===== config.mk =====
export PLATFORM = ihp-sg13g2
export DESIGN_NAME = demux1x4_behav
export DESIGN_NICKNAME = d
export VERILOG_FILES = /design/src/rtl/demux1x4_behav.sv
export SDC_FILE = /design/constraint.sdc
export NUM_CORES = 1
export LEC_CHECK = 0
export ABC_CLOCK_PERIOD_IN_PS = 2950
export CAP_MARGIN = 20
export CORE_MARGIN = 20
export CORE_UTILIZATION = 25
export DETAILED_ROUTE_END_ITERATION = 6
export DONT_BUFFER_PORTS = 1
export PLACE_DENSITY = 0.48
export SLEW_MARGIN = 20
export SYNTH_ARGS = -nofsm -noshare
export SYNTH_HDL_FRONTEND = slang
export SYNTH_SLANG_ARGS = --single-unit

===== constraint.sdc =====
create_clock -name clk -period 2.95 [get_ports clk]
set_input_delay 0.59 -clock clk [delete_from_list [all_inputs] [get_ports clk]]
set_output_delay 0.59 -clock clk [all_outputs]
set_load 0.01 [all_outputs]

===== src/rtl/demux1x4_behav.sv =====
// rtl/demux1x4_behav.sv - byte stream to 4-lane unstriper with flush and optional idle auto-flush
//
// Purpose: distributes consecutive valid bytes round-robin into lanes 0..3 and
// publishes each complete (or flushed partial) group with a per-lane valid mask
// and a one-cycle strobe.
//
// Optional feature macro: DEMUX_IDLE_FLUSH_EN (idle-timeout auto-flush of a
// partial group after IDLE_TIMEOUT idle cycles).
//
// Ports:
//   clk       in   rising-edge clock
//   reset     in   synchronous active-low reset
//   in        in   incoming byte (DATA_W)
//   valid_in  in   in is valid this cycle
//   flush     in   publish any partially filled group
//   out0..3   out  registered lane bytes, held until next publish
//   validout  out  per-lane valid mask, non-zero only with out_stb
//   out_stb   out  one-cycle group publish strobe
//   lane_ptr  out  next lane to be filled

module demux1x4_behav #(
    parameter int DATA_W       = 8,
    parameter int IDLE_TIMEOUT = 8
) (
    input  logic              clk,
    input  logic              reset,
    input  logic [DATA_W-1:0] in,
    input  logic              valid_in,
    input  logic              flush,
    output logic [DATA_W-1:0] out0,
    output logic [DATA_W-1:0] out1,
    output logic [DATA_W-1:0] out2,
    output logic [DATA_W-1:0] out3,
    output logic [3:0]        validout,
    output logic              out_stb,
    output logic [1:0]        lane_ptr
);

    if (IDLE_TIMEOUT < 1 || IDLE_TIMEOUT > 255) begin : g_bad_timeout
        $error("IDLE_TIMEOUT must be in 1..255");
    end

    logic [DATA_W-1:0] h_q   [4];
    logic [DATA_W-1:0] h_d   [4];
    logic [DATA_W-1:0] out_q [4];
    logic [DATA_W-1:0] out_d [4];
    logic [3:0]        hv_q, hv_d;
    logic [1:0]        lane_ptr_q, lane_ptr_d;
    logic [3:0]        validout_q, validout_d;
    logic              out_stb_q, out_stb_d;

    // Holding state with the current byte already merged in; a publish in the
    // same cycle uses this view so the arriving byte lands in its lane first.
    logic [DATA_W-1:0] h_fill [4];
    logic [3:0]        hv_fill;
    logic              full_grp;
    logic              flush_req;
    logic              publish;
    logic [3:0]        pub_mask;

`ifdef DEMUX_IDLE_FLUSH_EN
    logic [7:0] idle_cnt_q, idle_cnt_d;
    logic       idle_hit;

    assign idle_hit  = (idle_cnt_q == 8'(IDLE_TIMEOUT));
    // An explicit flush coinciding with a timeout still yields one publish.
    assign flush_req = flush | idle_hit;

    always_comb begin
        idle_cnt_d = idle_cnt_q;
        if (publish || valid_in) begin
            idle_cnt_d = '0;
        end else if (hv_q != 4'b0000) begin
            idle_cnt_d = idle_cnt_q + 8'd1;
        end
    end

    always_ff @(posedge clk) begin
        if (!reset) begin
            idle_cnt_q <= '0;
        end else begin
            idle_cnt_q <= idle_cnt_d;
        end
    end
`else
    assign flush_req = flush;
`endif

    always_comb begin
        h_fill  = h_q;
        hv_fill = hv_q;
        if (valid_in) begin
            h_fill[lane_ptr_q]  = in;
            hv_fill[lane_ptr_q] = 1'b1;
        end

        full_grp = valid_in && (lane_ptr_q == 2'd3);
        // A full group takes precedence over flush and always reports all lanes.
        publish  = full_grp || (flush_req && (hv_fill != 4'b0000));
        pub_mask = full_grp ? 4'b1111 : hv_fill;

        h_d        = h_fill;
        hv_d       = hv_fill;
        lane_ptr_d = valid_in ? (lane_ptr_q + 2'd1) : lane_ptr_q;
        out_d      = out_q;
        validout_d = 4'b0000;
        out_stb_d  = 1'b0;

        if (publish) begin
            for (int i = 0; i < 4; i++) begin
                out_d[i] = pub_mask[i] ? h_fill[i] : '0;
                h_d[i]   = '0;
            end
            validout_d = pub_mask;
            out_stb_d  = 1'b1;
            hv_d       = 4'b0000;
            lane_ptr_d = 2'd0;
        end
    end

    always_ff @(posedge clk) begin
        if (!reset) begin
            for (int i = 0; i < 4; i++) begin
                h_q[i]   <= '0;
                out_q[i] <= '0;
            end
            hv_q       <= 4'b0000;
            lane_ptr_q <= 2'd0;
            validout_q <= 4'b0000;
            out_stb_q  <= 1'b0;
        end else begin
            h_q        <= h_d;
            out_q      <= out_d;
            hv_q       <= hv_d;
            lane_ptr_q <= lane_ptr_d;
            validout_q <= validout_d;
            out_stb_q  <= out_stb_d;
        end
    end

    assign out0     = out_q[0];
    assign out1     = out_q[1];
    assign out2     = out_q[2];
    assign out3     = out_q[3];
    assign validout = validout_q;
    assign out_stb  = out_stb_q;
    assign lane_ptr = lane_ptr_q;

endmodule


After elaboration in Yosys (flattened, before gate mapping)
Cells that the tools add are included.

operators by class
  add/sub/neg operators = 1
  magnitude comparators = 4
  equality and inequality tests = 1
  multiplexer cells = 13
  bitwise logic cells = 3
  reduce and logical (&&, ||, !) cells = 8

operator list
  operator                                                                      number
  8-bit two-way mux                                                             5
  32-bit bitwise mux                                                            1
  32-bit two-way mux                                                            1
  8-bit demux with 2-bit select                                                 1
  4-bit two-way mux                                                             2
  1-bit logical AND                                                             4
  4-bit OR                                                                      1
  4-bit nonzero test                                                            1
  3-bit >= comparator, second input constant                                    1
  2-bit by 3-bit less-than comparator with 1-bit output, second input constant  1
  3-bit by 1-bit less-than comparator with 1-bit output, second input constant  1
  2-bit inverter with 3-bit output                                              1
  2-bit by 1-bit adder with 2-bit output, second input constant                 1
  1-bit demux with 2-bit select                                                 1
  2-bit == test, second input constant                                          1
  2-bit by 1-bit >= comparator with 1-bit output, second input constant         1
  1-bit two-way mux                                                             2
  2-bit AND reduction                                                           1
  2-bit OR reduction                                                            1
  1-bit logical OR                                                              1
  1-bit inverter                                                                1

storage, ports and cells
  register bits after elaboration = 75
  input bits = 12
  logic and storage cells = 42

Logic depth before layout (Yosys ltp)
Gate-level depths: netlist of run 1.

  depth after elaboration = 10
  mapped depth = 7

Worst setup path before layout of run 1
Ideal clock, no wire load.

  path type = input to register
  start point = in valid_in
  end point = reg out_q (netlist bit out0[0])
  library setup time = 0.117 ns
  arrival time = 1.283 ns
  data required time = 2.833 ns
  setup slack = 1.550 ns
  cell stages on the path = 6
  cell sequence = buf_2 > nor2b_1 > buf_2 > a21oi_2 > a221oi_1 > a21o_1

between the ends
  word-level cells in the longest chain between the ends = 4
  elaborated cells between the ends (all ways) = 8
  those cells by class = mux (4); reduce/logical (4)

RTL lines
  element               line  source
  start, declared       28    input logic valid_in,
  4-bit two-way mux     92    if (valid_in) begin
  4-bit nonzero test    99    publish = full_grp || (flush_req && (hv_fill != 4'b0000));
  1-bit logical AND     99
  1-bit logical OR      99
  end signal, assigned  133   out_q <= out_d;
  end, declared         45    logic [DATA_W-1:0] out_q [4];

Parallel ways exist; a longest one is shown, timed or not.
A chain may end at the register's enable or synchronous reset.

Final worst setup path of run 1
  start point = in valid_in
  end point = reg out_q (netlist bit out2[4])

Same word-level chain as after synthesis.

==> metrics.cfg, run 1 <==
[outcome]
status = finished with violations
violations = fanout limit

[logic_synthesis]
synth_compound_area_frac = 0.125
ys_seq_elements = 75
synth_cells = 300
synth_mux_area_frac = 0.0734
synth.top_cell.area_share = 0.620
synth.area.top_cells = dfrbpq_1 62%, mux2_1 7.3%, o21ai_1 5.4%, and2_1 4.0%, nand3_1 3.8%
synth_cell_type_count = 25
yosysWarnings = 1
synth_top_area_cell = dfrbpq_1
yosysSeqAreaShare = 0.620
synth.most_common_cell = dfrbpq_1
synth_area_sq_mm = 0.00593
ys_top_cells_by_count = 75 x dfrbpq_1, 35 x o21ai_1, 32 x inv_1
synth_simple_gate_area_share = 0.118
synth_comb_area_leader = compound AO/OA/AOI/OAI gates
syn-mean-instance-area_sq_um = 19.8
synthXorXnorAreaFrac = 0
ys.flop_type = dfrbpq_1

[placement]
place_congestion = 0.479
port_buffers = 0
place_ws_ns = 1.21
dp_hpwl_mm = 8.67

[timing]
fanout_violations = 1
maxSlewViolCount = 0
tns_ns = 0
fin_ws_ns = 1.52
finalCriticalPeriod_ns = 1.43
hold-worst-slack_ns = 0.313
fmax_mhz = 700
grt_setup_unrepaired = false
fin_worst_skew_ns = 0.00627
finalSetupViolCount = 0
finalHoldViolations = 0
tightestPinTransition_ns = 0.255
relSlewSlack = 0.898
finalCritPeriodShare = 0.484

[global_routing]
grt_pass1_vias = 2397
grt.overflow.total = 0
grtUsageTotal = 0.0436
antenna_found_initial = 0
grt_max_degree = 17
grt_pass1_wl_mm = 17.4

[clock_network]
cts_buffer_depth = 2
postCtsHoldBufs = 0
clock_sinks = 75
cts_resized = 0
cts_tree = built
cts_setup_buffers = 0
cts.clk_slew.worst_paths_ns = 0.03
clkLatencyLatePin_ns = 0.29
cts-root-buf = buf_8
cts_inserted_buffers = 17
htree_levels = 4

[critical_path]
cp_max_fo = 9
r2r-start = lane_ptr[0]$_SDFFE_PP0P_
cp-startpoint = valid_in
worstSetupPathType = in -> reg
r2r_cells = 7
critPathCapture = out2[4]$_SDFFE_PN0P_
critPathLaunchType = input port
r2r_end = out0[6]$_SDFFE_PN0P_
setup.worst_path.end_class = register
worst-endpoint-arrival_ns = 1.60
cp_data_required_time_ns = 3.12
ff2ff_setup_slack_ns = 1.54

[routing]
drc = 0
drtPass1Iterations = 4
ant_nets = 0
wirelength_mm = 11.6
vias_per_cell = 5.60
vias = 2253
routedWlPerCell_um = 28.7
drt_iter0_drc = 104

[finish]
nNetsFinal = 411
ff_latch_area_sq_mm = 0.00367
final_core_util = 0.311
antenna_cells = 0
multiInputGateArea_sq_mm = 0.00187
drive_above_1_share = 0.0547
areaGrowthSynthToFinish_pct = 21.9
n_fill_cell = 1509

[die]
ios = 51
n_tap_cell = 0
start_util = 0.255
die_h_um = 194
rows = 40
die_w_um = 194
core_area_sq_mm = 0.0232
dieArea_sq_mm = 0.0376

[pwr]
ir_worst_vdd_v = 0.00566
p_leak_nw = 1040
power_density_mw_per_mm2 = 366

[flow_run]
cap_viol_max_count = 0

[hold_path]
hp-start = hv_q[0]$_SDFF_PP0_
hold_class = reg -> reg

state kept, by name (all words and copies together) (netlist names):
register	flops
out1	8
validout	4
hv_q	4
out3	8
lane_ptr	2
h_q	32
out_stb	1
out2	8
out0	8
metal layers:
metal	routed length [um]	GRT usage
Metal5	16	0
Metal4	110	0
Metal3	5330	0.0721
Metal2	6100	0.106
area by class of cell:
class,count,share of cell area
multi-input cells,172,0.259
clock inverters,5,0.00376
flip-flops and latches,75,0.508
inverters,32,0.0241
clock buffers,17,0.104
repair buffers,26,0.0261
tie cells,75,0.0753
how the worst min path moves through the flow:
stage / cells past startpoint / endpoint / slack (ns)
floorplan: 2 / hv_q[0]$_SDFF_PP0_ / 0.28
global placement: 2 / h_q[28]$_SDFF_PP0_ / 0.30
detailed placement: 2 / h_q[28]$_SDFF_PP0_ / 0.31
CTS: 2 / h_q[28]$_SDFF_PP0_ / 0.32
global route: 2 / h_q[29]$_SDFF_PP0_ / 0.33
finish: 2 / hv_q[0]$_SDFF_PP0_ / 0.31
stage by stage:
stage / std cells / total power, mW / area [sq um]
final: 402 / 2.64 / 7230
after floorplan: 374 / 1.48 / 6470
after global placement: 380 / 1.50 / 6450
after global routing: 402 / 2.71 / 7230
after detailed placement: 380 / 1.50 / 6450
after CTS: 402 / 2.66 / 7230
critical path, cell delays in order:
cell and delay (ns):
nand3_1 0.17, a22oi_1 0.17, nand2b_2 0.16, buf_1 0.21
buf_1 0.21, o21ai_1 0.08
layout by cell type, fill, tap and decap left out:
cell and count:
a21o_1 8, a21oi_1 15, a21oi_2 2, a221oi_1 10, a22oi_1 1, and2_1 26, and3_1 1, buf_1 26
buf_16 16, buf_8 1, dfrbpq_1 75, inv_1 37, mux2_1 24, nand2_1 15, nand2b_1 1, nand2b_2 1
nand3_1 25, nand3b_1 2, nor2_1 3, nor2_2 1, nor2b_1 1, nor4_2 1, o21ai_1 35, tiehi 75
power breakdown:
part | switching, mW | internal (mW)
clock | 0.342 | 0.815
sequential | 0.00696 | 1.40
combinational | 0.0561 | 0.0223
total | 0.405 | 2.24
cell families (layout without fill, tap and decap cells):
logic type | Yosys count | after routing
AO/OA/AOI/OAI | 71 | 71
buffers and inverters | 52 | 80
flip-flops | 75 | 75
multiplexers | 24 | 24
other | 1 | 75
AND/OR/NAND/NOR | 77 | 77
(Power assumes the default switching activity.)
==> run 2: changes to the inputs <==
ABC_CLOCK_PERIOD_IN_PS = 1150   (was 2950)
PLACE_DENSITY = 0.5   (was 0.48)
clock period = 1.15 ns   (was 2.95 ns; I/O delays follow)
==> run 2 against run 1 <==
Against the previous run:
- critical endpoint is now out3[2]$_SDFFE_PN0P_
- clock power rose to 2.6 times the previous value
- register-to-register slack got worse by 1.4 ns
- the flow still finishes with violations (fanout limit)
- largest power group unchanged
- via count rose by 2.8%
- critical path type is now reg -> reg
- combinational power rose to 3.0 times the previous value
==> metrics.cfg, run 2 (same netlist as run 1, synthesis figures left out) <==
[finish]
ff_latch_area_sq_mm = 0.00368
layout_common_cells = 75 x tiehi, 73 x dfrbpq_1, 37 x inv_1
largest_register_ffs = 32
nNetsFinal = 430
antenna_cells = 0
areaGrowthSynthToFinish_pct = 26.2
multiInputGateArea_sq_mm = 0.00188
top_register = h_q
final_cells = 421
layout_commonest_cell = tiehi
n_fill_cell = 1512
drive_above_1_share = 0.112
stdcell_area_sq_mm = 0.00748

[global_routing]
grt.overflow.total = 0
grt_pass1_vias = 2431
grt_pass1_wl_mm = 17.1
grtUsageTotal = 0.0428
antenna_found_initial = 0
grt_max_degree = 17

[die]
dieArea_sq_mm = 0.0376
start_util = 0.255
die_w_um = 194
core_area_sq_mm = 0.0232
rows = 40
ios = 51
die_h_um = 194
n_tap_cell = 0

[clock_network]
cts-root-buf = buf_8
clkLatencyLatePin_ns = 0.29
htree_levels = 4
cts_buffer_depth = 2
cts_tree = built
clock_sinks = 75
cts.clk_slew.worst_paths_ns = 0.03
cts_inserted_buffers = 17

[routing]
ant_nets = 0
drt_iter0_drc = 140
vias_per_cell = 5.50
wirelength_mm = 11.4
vias = 2317
drtPass1Iterations = 4
drc = 0
routedWlPerCell_um = 27.1

[critical_path]
critPathLaunchType = register
r2r-start = lane_ptr[1]$_SDFFE_PP0P_
cp_data_required_time_ns = 1.31
setup.worst_path.end_class = register
ff2ff_setup_slack_ns = 0.1
worst-endpoint-arrival_ns = 1.22
r2r_end = out3[2]$_SDFFE_PN0P_
r2r_cells = 6
cp_max_fo = 8
worstSetupPathType = reg -> reg
critPathCapture = out3[2]$_SDFFE_PN0P_
cp-startpoint = lane_ptr[1]$_SDFFE_PP0P_

[pwr]
p_leak_nw = 1020
report.power.total_mw = 6.82
power_density_mw_per_mm2 = 911
ir_worst_vdd_v = 0.0102

[timing]
finalCritPeriodShare = 0.916
fanout_violations = 1
fin_worst_skew_ns = 0.00841
relSlewSlack = 0.913
maxSlewViolCount = 0
finalHoldViolations = 0
finalSetupViolCount = 0
grt_setup_unrepaired = true
finalCriticalPeriod_ns = 1.05
tns_ns = 0
fmax_mhz = 949
tightestPinTransition_ns = 0.218

[flow_run]
cap_viol_max_count = 0

[outcome]
violations = fanout limit
status = finished with violations

[placement]
place_congestion = 0.477
dp_hpwl_mm = 8.71
placedInstanceArea_sq_mm = 0.00659
placed_cells = 390
port_buffers = 0

[hold_path]
hold_class = in -> reg
hp-start = reset

run 2: changes by cell type in the layout (fill, tap and decap cells not counted):
cell	change
buf_1	-2
buf_2	+12
nand2_1	-2
buf_8	+2
nand2_2	+2
dfrbpq_2	+2
buf_4	+7
dfrbpq_1	-2
run 2: power by group:
part,total [mW],internal (mW),switching (mW)
logic,0.234,0.0866,0.147
clock network,2.97,2.09,0.881
registers,3.61,3.59,0.0203
run 2: final cells by class:
class	instances	share of cell area
clock buffers	17	0.100
clock inverters	5	0.00364
inverters	32	0.0233
multi-input cells	172	0.251
flip-flops and latches	75	0.491
tie cells	75	0.0727
repair buffers	45	0.0577
run 2: through the flow:
step | hold slack [ns] | setup WS (ns) | utilization
global placement | 0.304 | 0.0222 | 0.284
detailed placement | 0.307 | -0.0200 | 0.284
finish | 0.0725 | 0.0964 | 0.322
CTS | 0.0655 | 0.0203 | 0.319
floorplan | 0.280 | 0.110 | -
global route | 0.0701 | -0.00444 | 0.322
run 2: how the worst min path moves through the flow:
stage	to	cells past startpoint
2_1_floorplan	hv_q[0]$_SDFF_PP0_	2
3_3_place_gp	hv_q[2]$_SDFF_PP0_	2
3_5_place_dp	hv_q[2]$_SDFF_PP0_	2
4_1_cts	validout[0]$_SDFF_PN0_	2
5_1_grt	lane_ptr[0]$_SDFFE_PP0P_	2
6_report	validout[0]$_SDFF_PN0_	2
run 2: routing by layer:
metal   track usage  wire, um
Metal5            0         0
Metal4            0       303
Metal3       0.0690      5050
Metal2        0.106      6050
run 2: worst max-delay path, cell delays in order (launching register included):
cell and delay [ns]:
dfrbpq_2 0.21, nand3_1 0.12, buf_2 0.11, a221oi_1 0.21
buf_4 0.19, nand2_1 0.05, o21ai_1 0.04
run 2: repair_timing:
action | 4_1_cts | 5_1_grt
pin swaps | 2 | 3
setup buffers | 4 | 5
hold buffers | 0 | 0
gates cloned | 0 | 0
endpoints found under the setup margin | 1 | 58
gates resized for setup | 1 | 10
==> run 3: changes to the inputs <==
ABC_CLOCK_PERIOD_IN_PS = 900   (was 1150)
clock period = 0.9 ns   (was 1.15 ns; I/O delays follow)
==> run 3 against run 2 <==
Against the previous run:
- the flow finishes with violations (fanout limit, setup timing)
- sequential power up 28%
- combinational power up 130%
- highest routed layer unchanged
- critical endpoint is now out2[5]$_SDFFE_PN0P_
- hold slack got worse by 0.029 ns
==> metrics.cfg, run 3 (same netlist as run 1, synthesis figures left out) <==
[outcome]
status = finished with violations
violations = fanout limit, setup timing

[critical_path]
setup.worst_path.end_class = register
critical_path.most_common_cell = buf_8
path_cells = buf_8 > buf_8 > nand3b_1 > buf_8 > mux2_1 > nand3_1 > o21ai_1
slowest_delay_ns = 0.20
ff2ff_setup_slack_ns = -0.14
cp_max_fo = 8
slowest_stage = dfrbpq_2
worstSetupPathType = reg -> reg
critPathLaunchType = register
worst-endpoint-arrival_ns = 1.21
cp_data_required_time_ns = 1.07

[clock_network]
cts-root-buf = buf_8
cts_tree = built
cts_buffer_depth = 2
postCtsHoldBufs = 0
clkLatencyLatePin_ns = 0.30
cts.clk_slew.worst_paths_ns = 0.03
clock_sinks = 75
htree_levels = 4
cts_inserted_buffers = 17

[finish]
nNetsFinal = 489
areaGrowthSynthToFinish_pct = 44.5
layout_commonest_cell = tiehi
ff_latch_area_sq_mm = 0.00368
antenna_cells = 0
drive_above_1_share = 0.185
largest_register_ffs = 32
layout_common_cells = 75 x tiehi, 72 x dfrbpq_1, 62 x buf_1
multiInputGateArea_sq_mm = 0.00197
n_fill_cell = 1471
top_register = h_q
final_core_util = 0.369
final_cells = 480

[routing]
ant_nets = 0
metal3WireLength_mm = 5.47
drc = 0
vias = 2449
route.metal4.wl_um = 37
metal2Wirelength_mm = 7.01
drt_iter0_drc = 80
vias_per_cell = 5.10
routedWlPerCell_um = 26.1
wirelength_mm = 12.5
drtPass1Iterations = 4

[timing]
fanout_violations = 1
finalCritPeriodShare = 1.16
maxSlewViolCount = 0
finalSetupViolCount = 72
relSlewSlack = 0.922
finalCriticalPeriod_ns = 1.04
finalHoldViolations = 0
fin_worst_skew_ns = 0.0180
fin_ws_ns = -0.143
tightestPinTransition_ns = 0.197
fmax_mhz = 959
grt_setup_unrepaired = true
tns_ns = -6.96

[placement]
port_buffers = 0
dp_hpwl_mm = 9.42
placed_cells = 436
place_congestion = 0.488

[global_routing]
metal4_usage = 0
grt_pass1_wl_mm = 18.8
grt_pass1_vias = 2733
grt.overflow.total = 0
metal3_usage = 0.0797
top_usage_layer = Metal2
grt_max_degree = 17
grtUsageTotal = 0.0470
antenna_found_initial = 0
grt_use_metal2 = 0.112

[die]
die_w_um = 194
ios = 51
n_tap_cell = 0
dieArea_sq_mm = 0.0376
rows = 40
start_util = 0.255
die_h_um = 194
core_area_sq_mm = 0.0232

[flow_run]
cap_viol_max_count = 0

[hold_path]
hold_class = in -> reg

[pwr]
power_density_mw_per_mm2 = 1040
ir_worst_vdd_v = 0.0207
p_leak_nw = 976

==> run 3: cell types whose count changed in the layout (fill, tap and decap cells not counted), sizes merged <==
cell | previous run | this run
buf | 62 | 121
==> run 3: layout make-up <==
class                   instances  share of cell area
clock buffers                  17              0.0874
multi-input cells             172               0.230
inverters                      32              0.0205
flip-flops and latches         75               0.429
tie cells                      75              0.0635
repair buffers                104               0.166
clock inverters                 5             0.00318
==> run 3: final timing paths <==
| kind | startpoint | depth (start not counted) | endpoint |
|---|---|---|---|
| setup / recovery | lane_ptr[0]$_SDFFE_PP0P_ | 7 | out2[5]$_SDFFE_PN0P_ |
| hold / removal | flush | 2 | out_stb$_SDFF_PN0_ |
| setup reg to reg | lane_ptr[0]$_SDFFE_PP0P_ | 7 | out2[5]$_SDFFE_PN0P_ |
| hold reg to reg | h_q[24]$_SDFF_PP0_ | 2 | h_q[24]$_SDFF_PP0_ |
==> run 3: what timing repair did <==
action | CTS | global route
gates resized for setup | 62 | 23
setup endpoints to repair | 73 | 76
pin swaps | 13 | 29
cloned | 0 | 0
setup buffers | 19 | 10
endpoints found under the hold margin | 0 | 0
==> run 3: where the power goes <==
part / internal (mW) / switching (mW)
Clock: 2.67 / 1.12
Combinational: 0.292 / 0.247
Sequential: 4.59 / 0.0241
==> run 3: stage by stage <==
stage | power [mW] | instance area [sq um] | hold WS (ns) | setup WS [ns]
final | 8.94 | 8570 | 0.0437 | -0.143
after global routing | 9.21 | 8570 | 0.0457 | -0.190
after detailed placement | 5.00 | 7000 | 0.320 | -0.199
after floorplan | 4.88 | 6560 | 0.279 | -0.113
after CTS | 8.99 | 8450 | 0.0345 | -0.149
after global placement | 4.99 | 7000 | 0.303 | -0.175
==> run 3: worst max-delay path, delay by kind of cell (launching register included) <==
family | cells | cell delay [ns]
buf+inv | 3 | 0.29
simple gates | 2 | 0.24
flops | 1 | 0.20
mux | 1 | 0.15
compound gates | 1 | 0.06
==> run 3: layer usage <==
metal | part of all wire | up-vias
Metal1 | - | 1364
Metal2 | 0.56 | 1072
Metal3 | 0.44 | 13
Metal4 | 0.0030 | 0
Metal5 | 0 | -
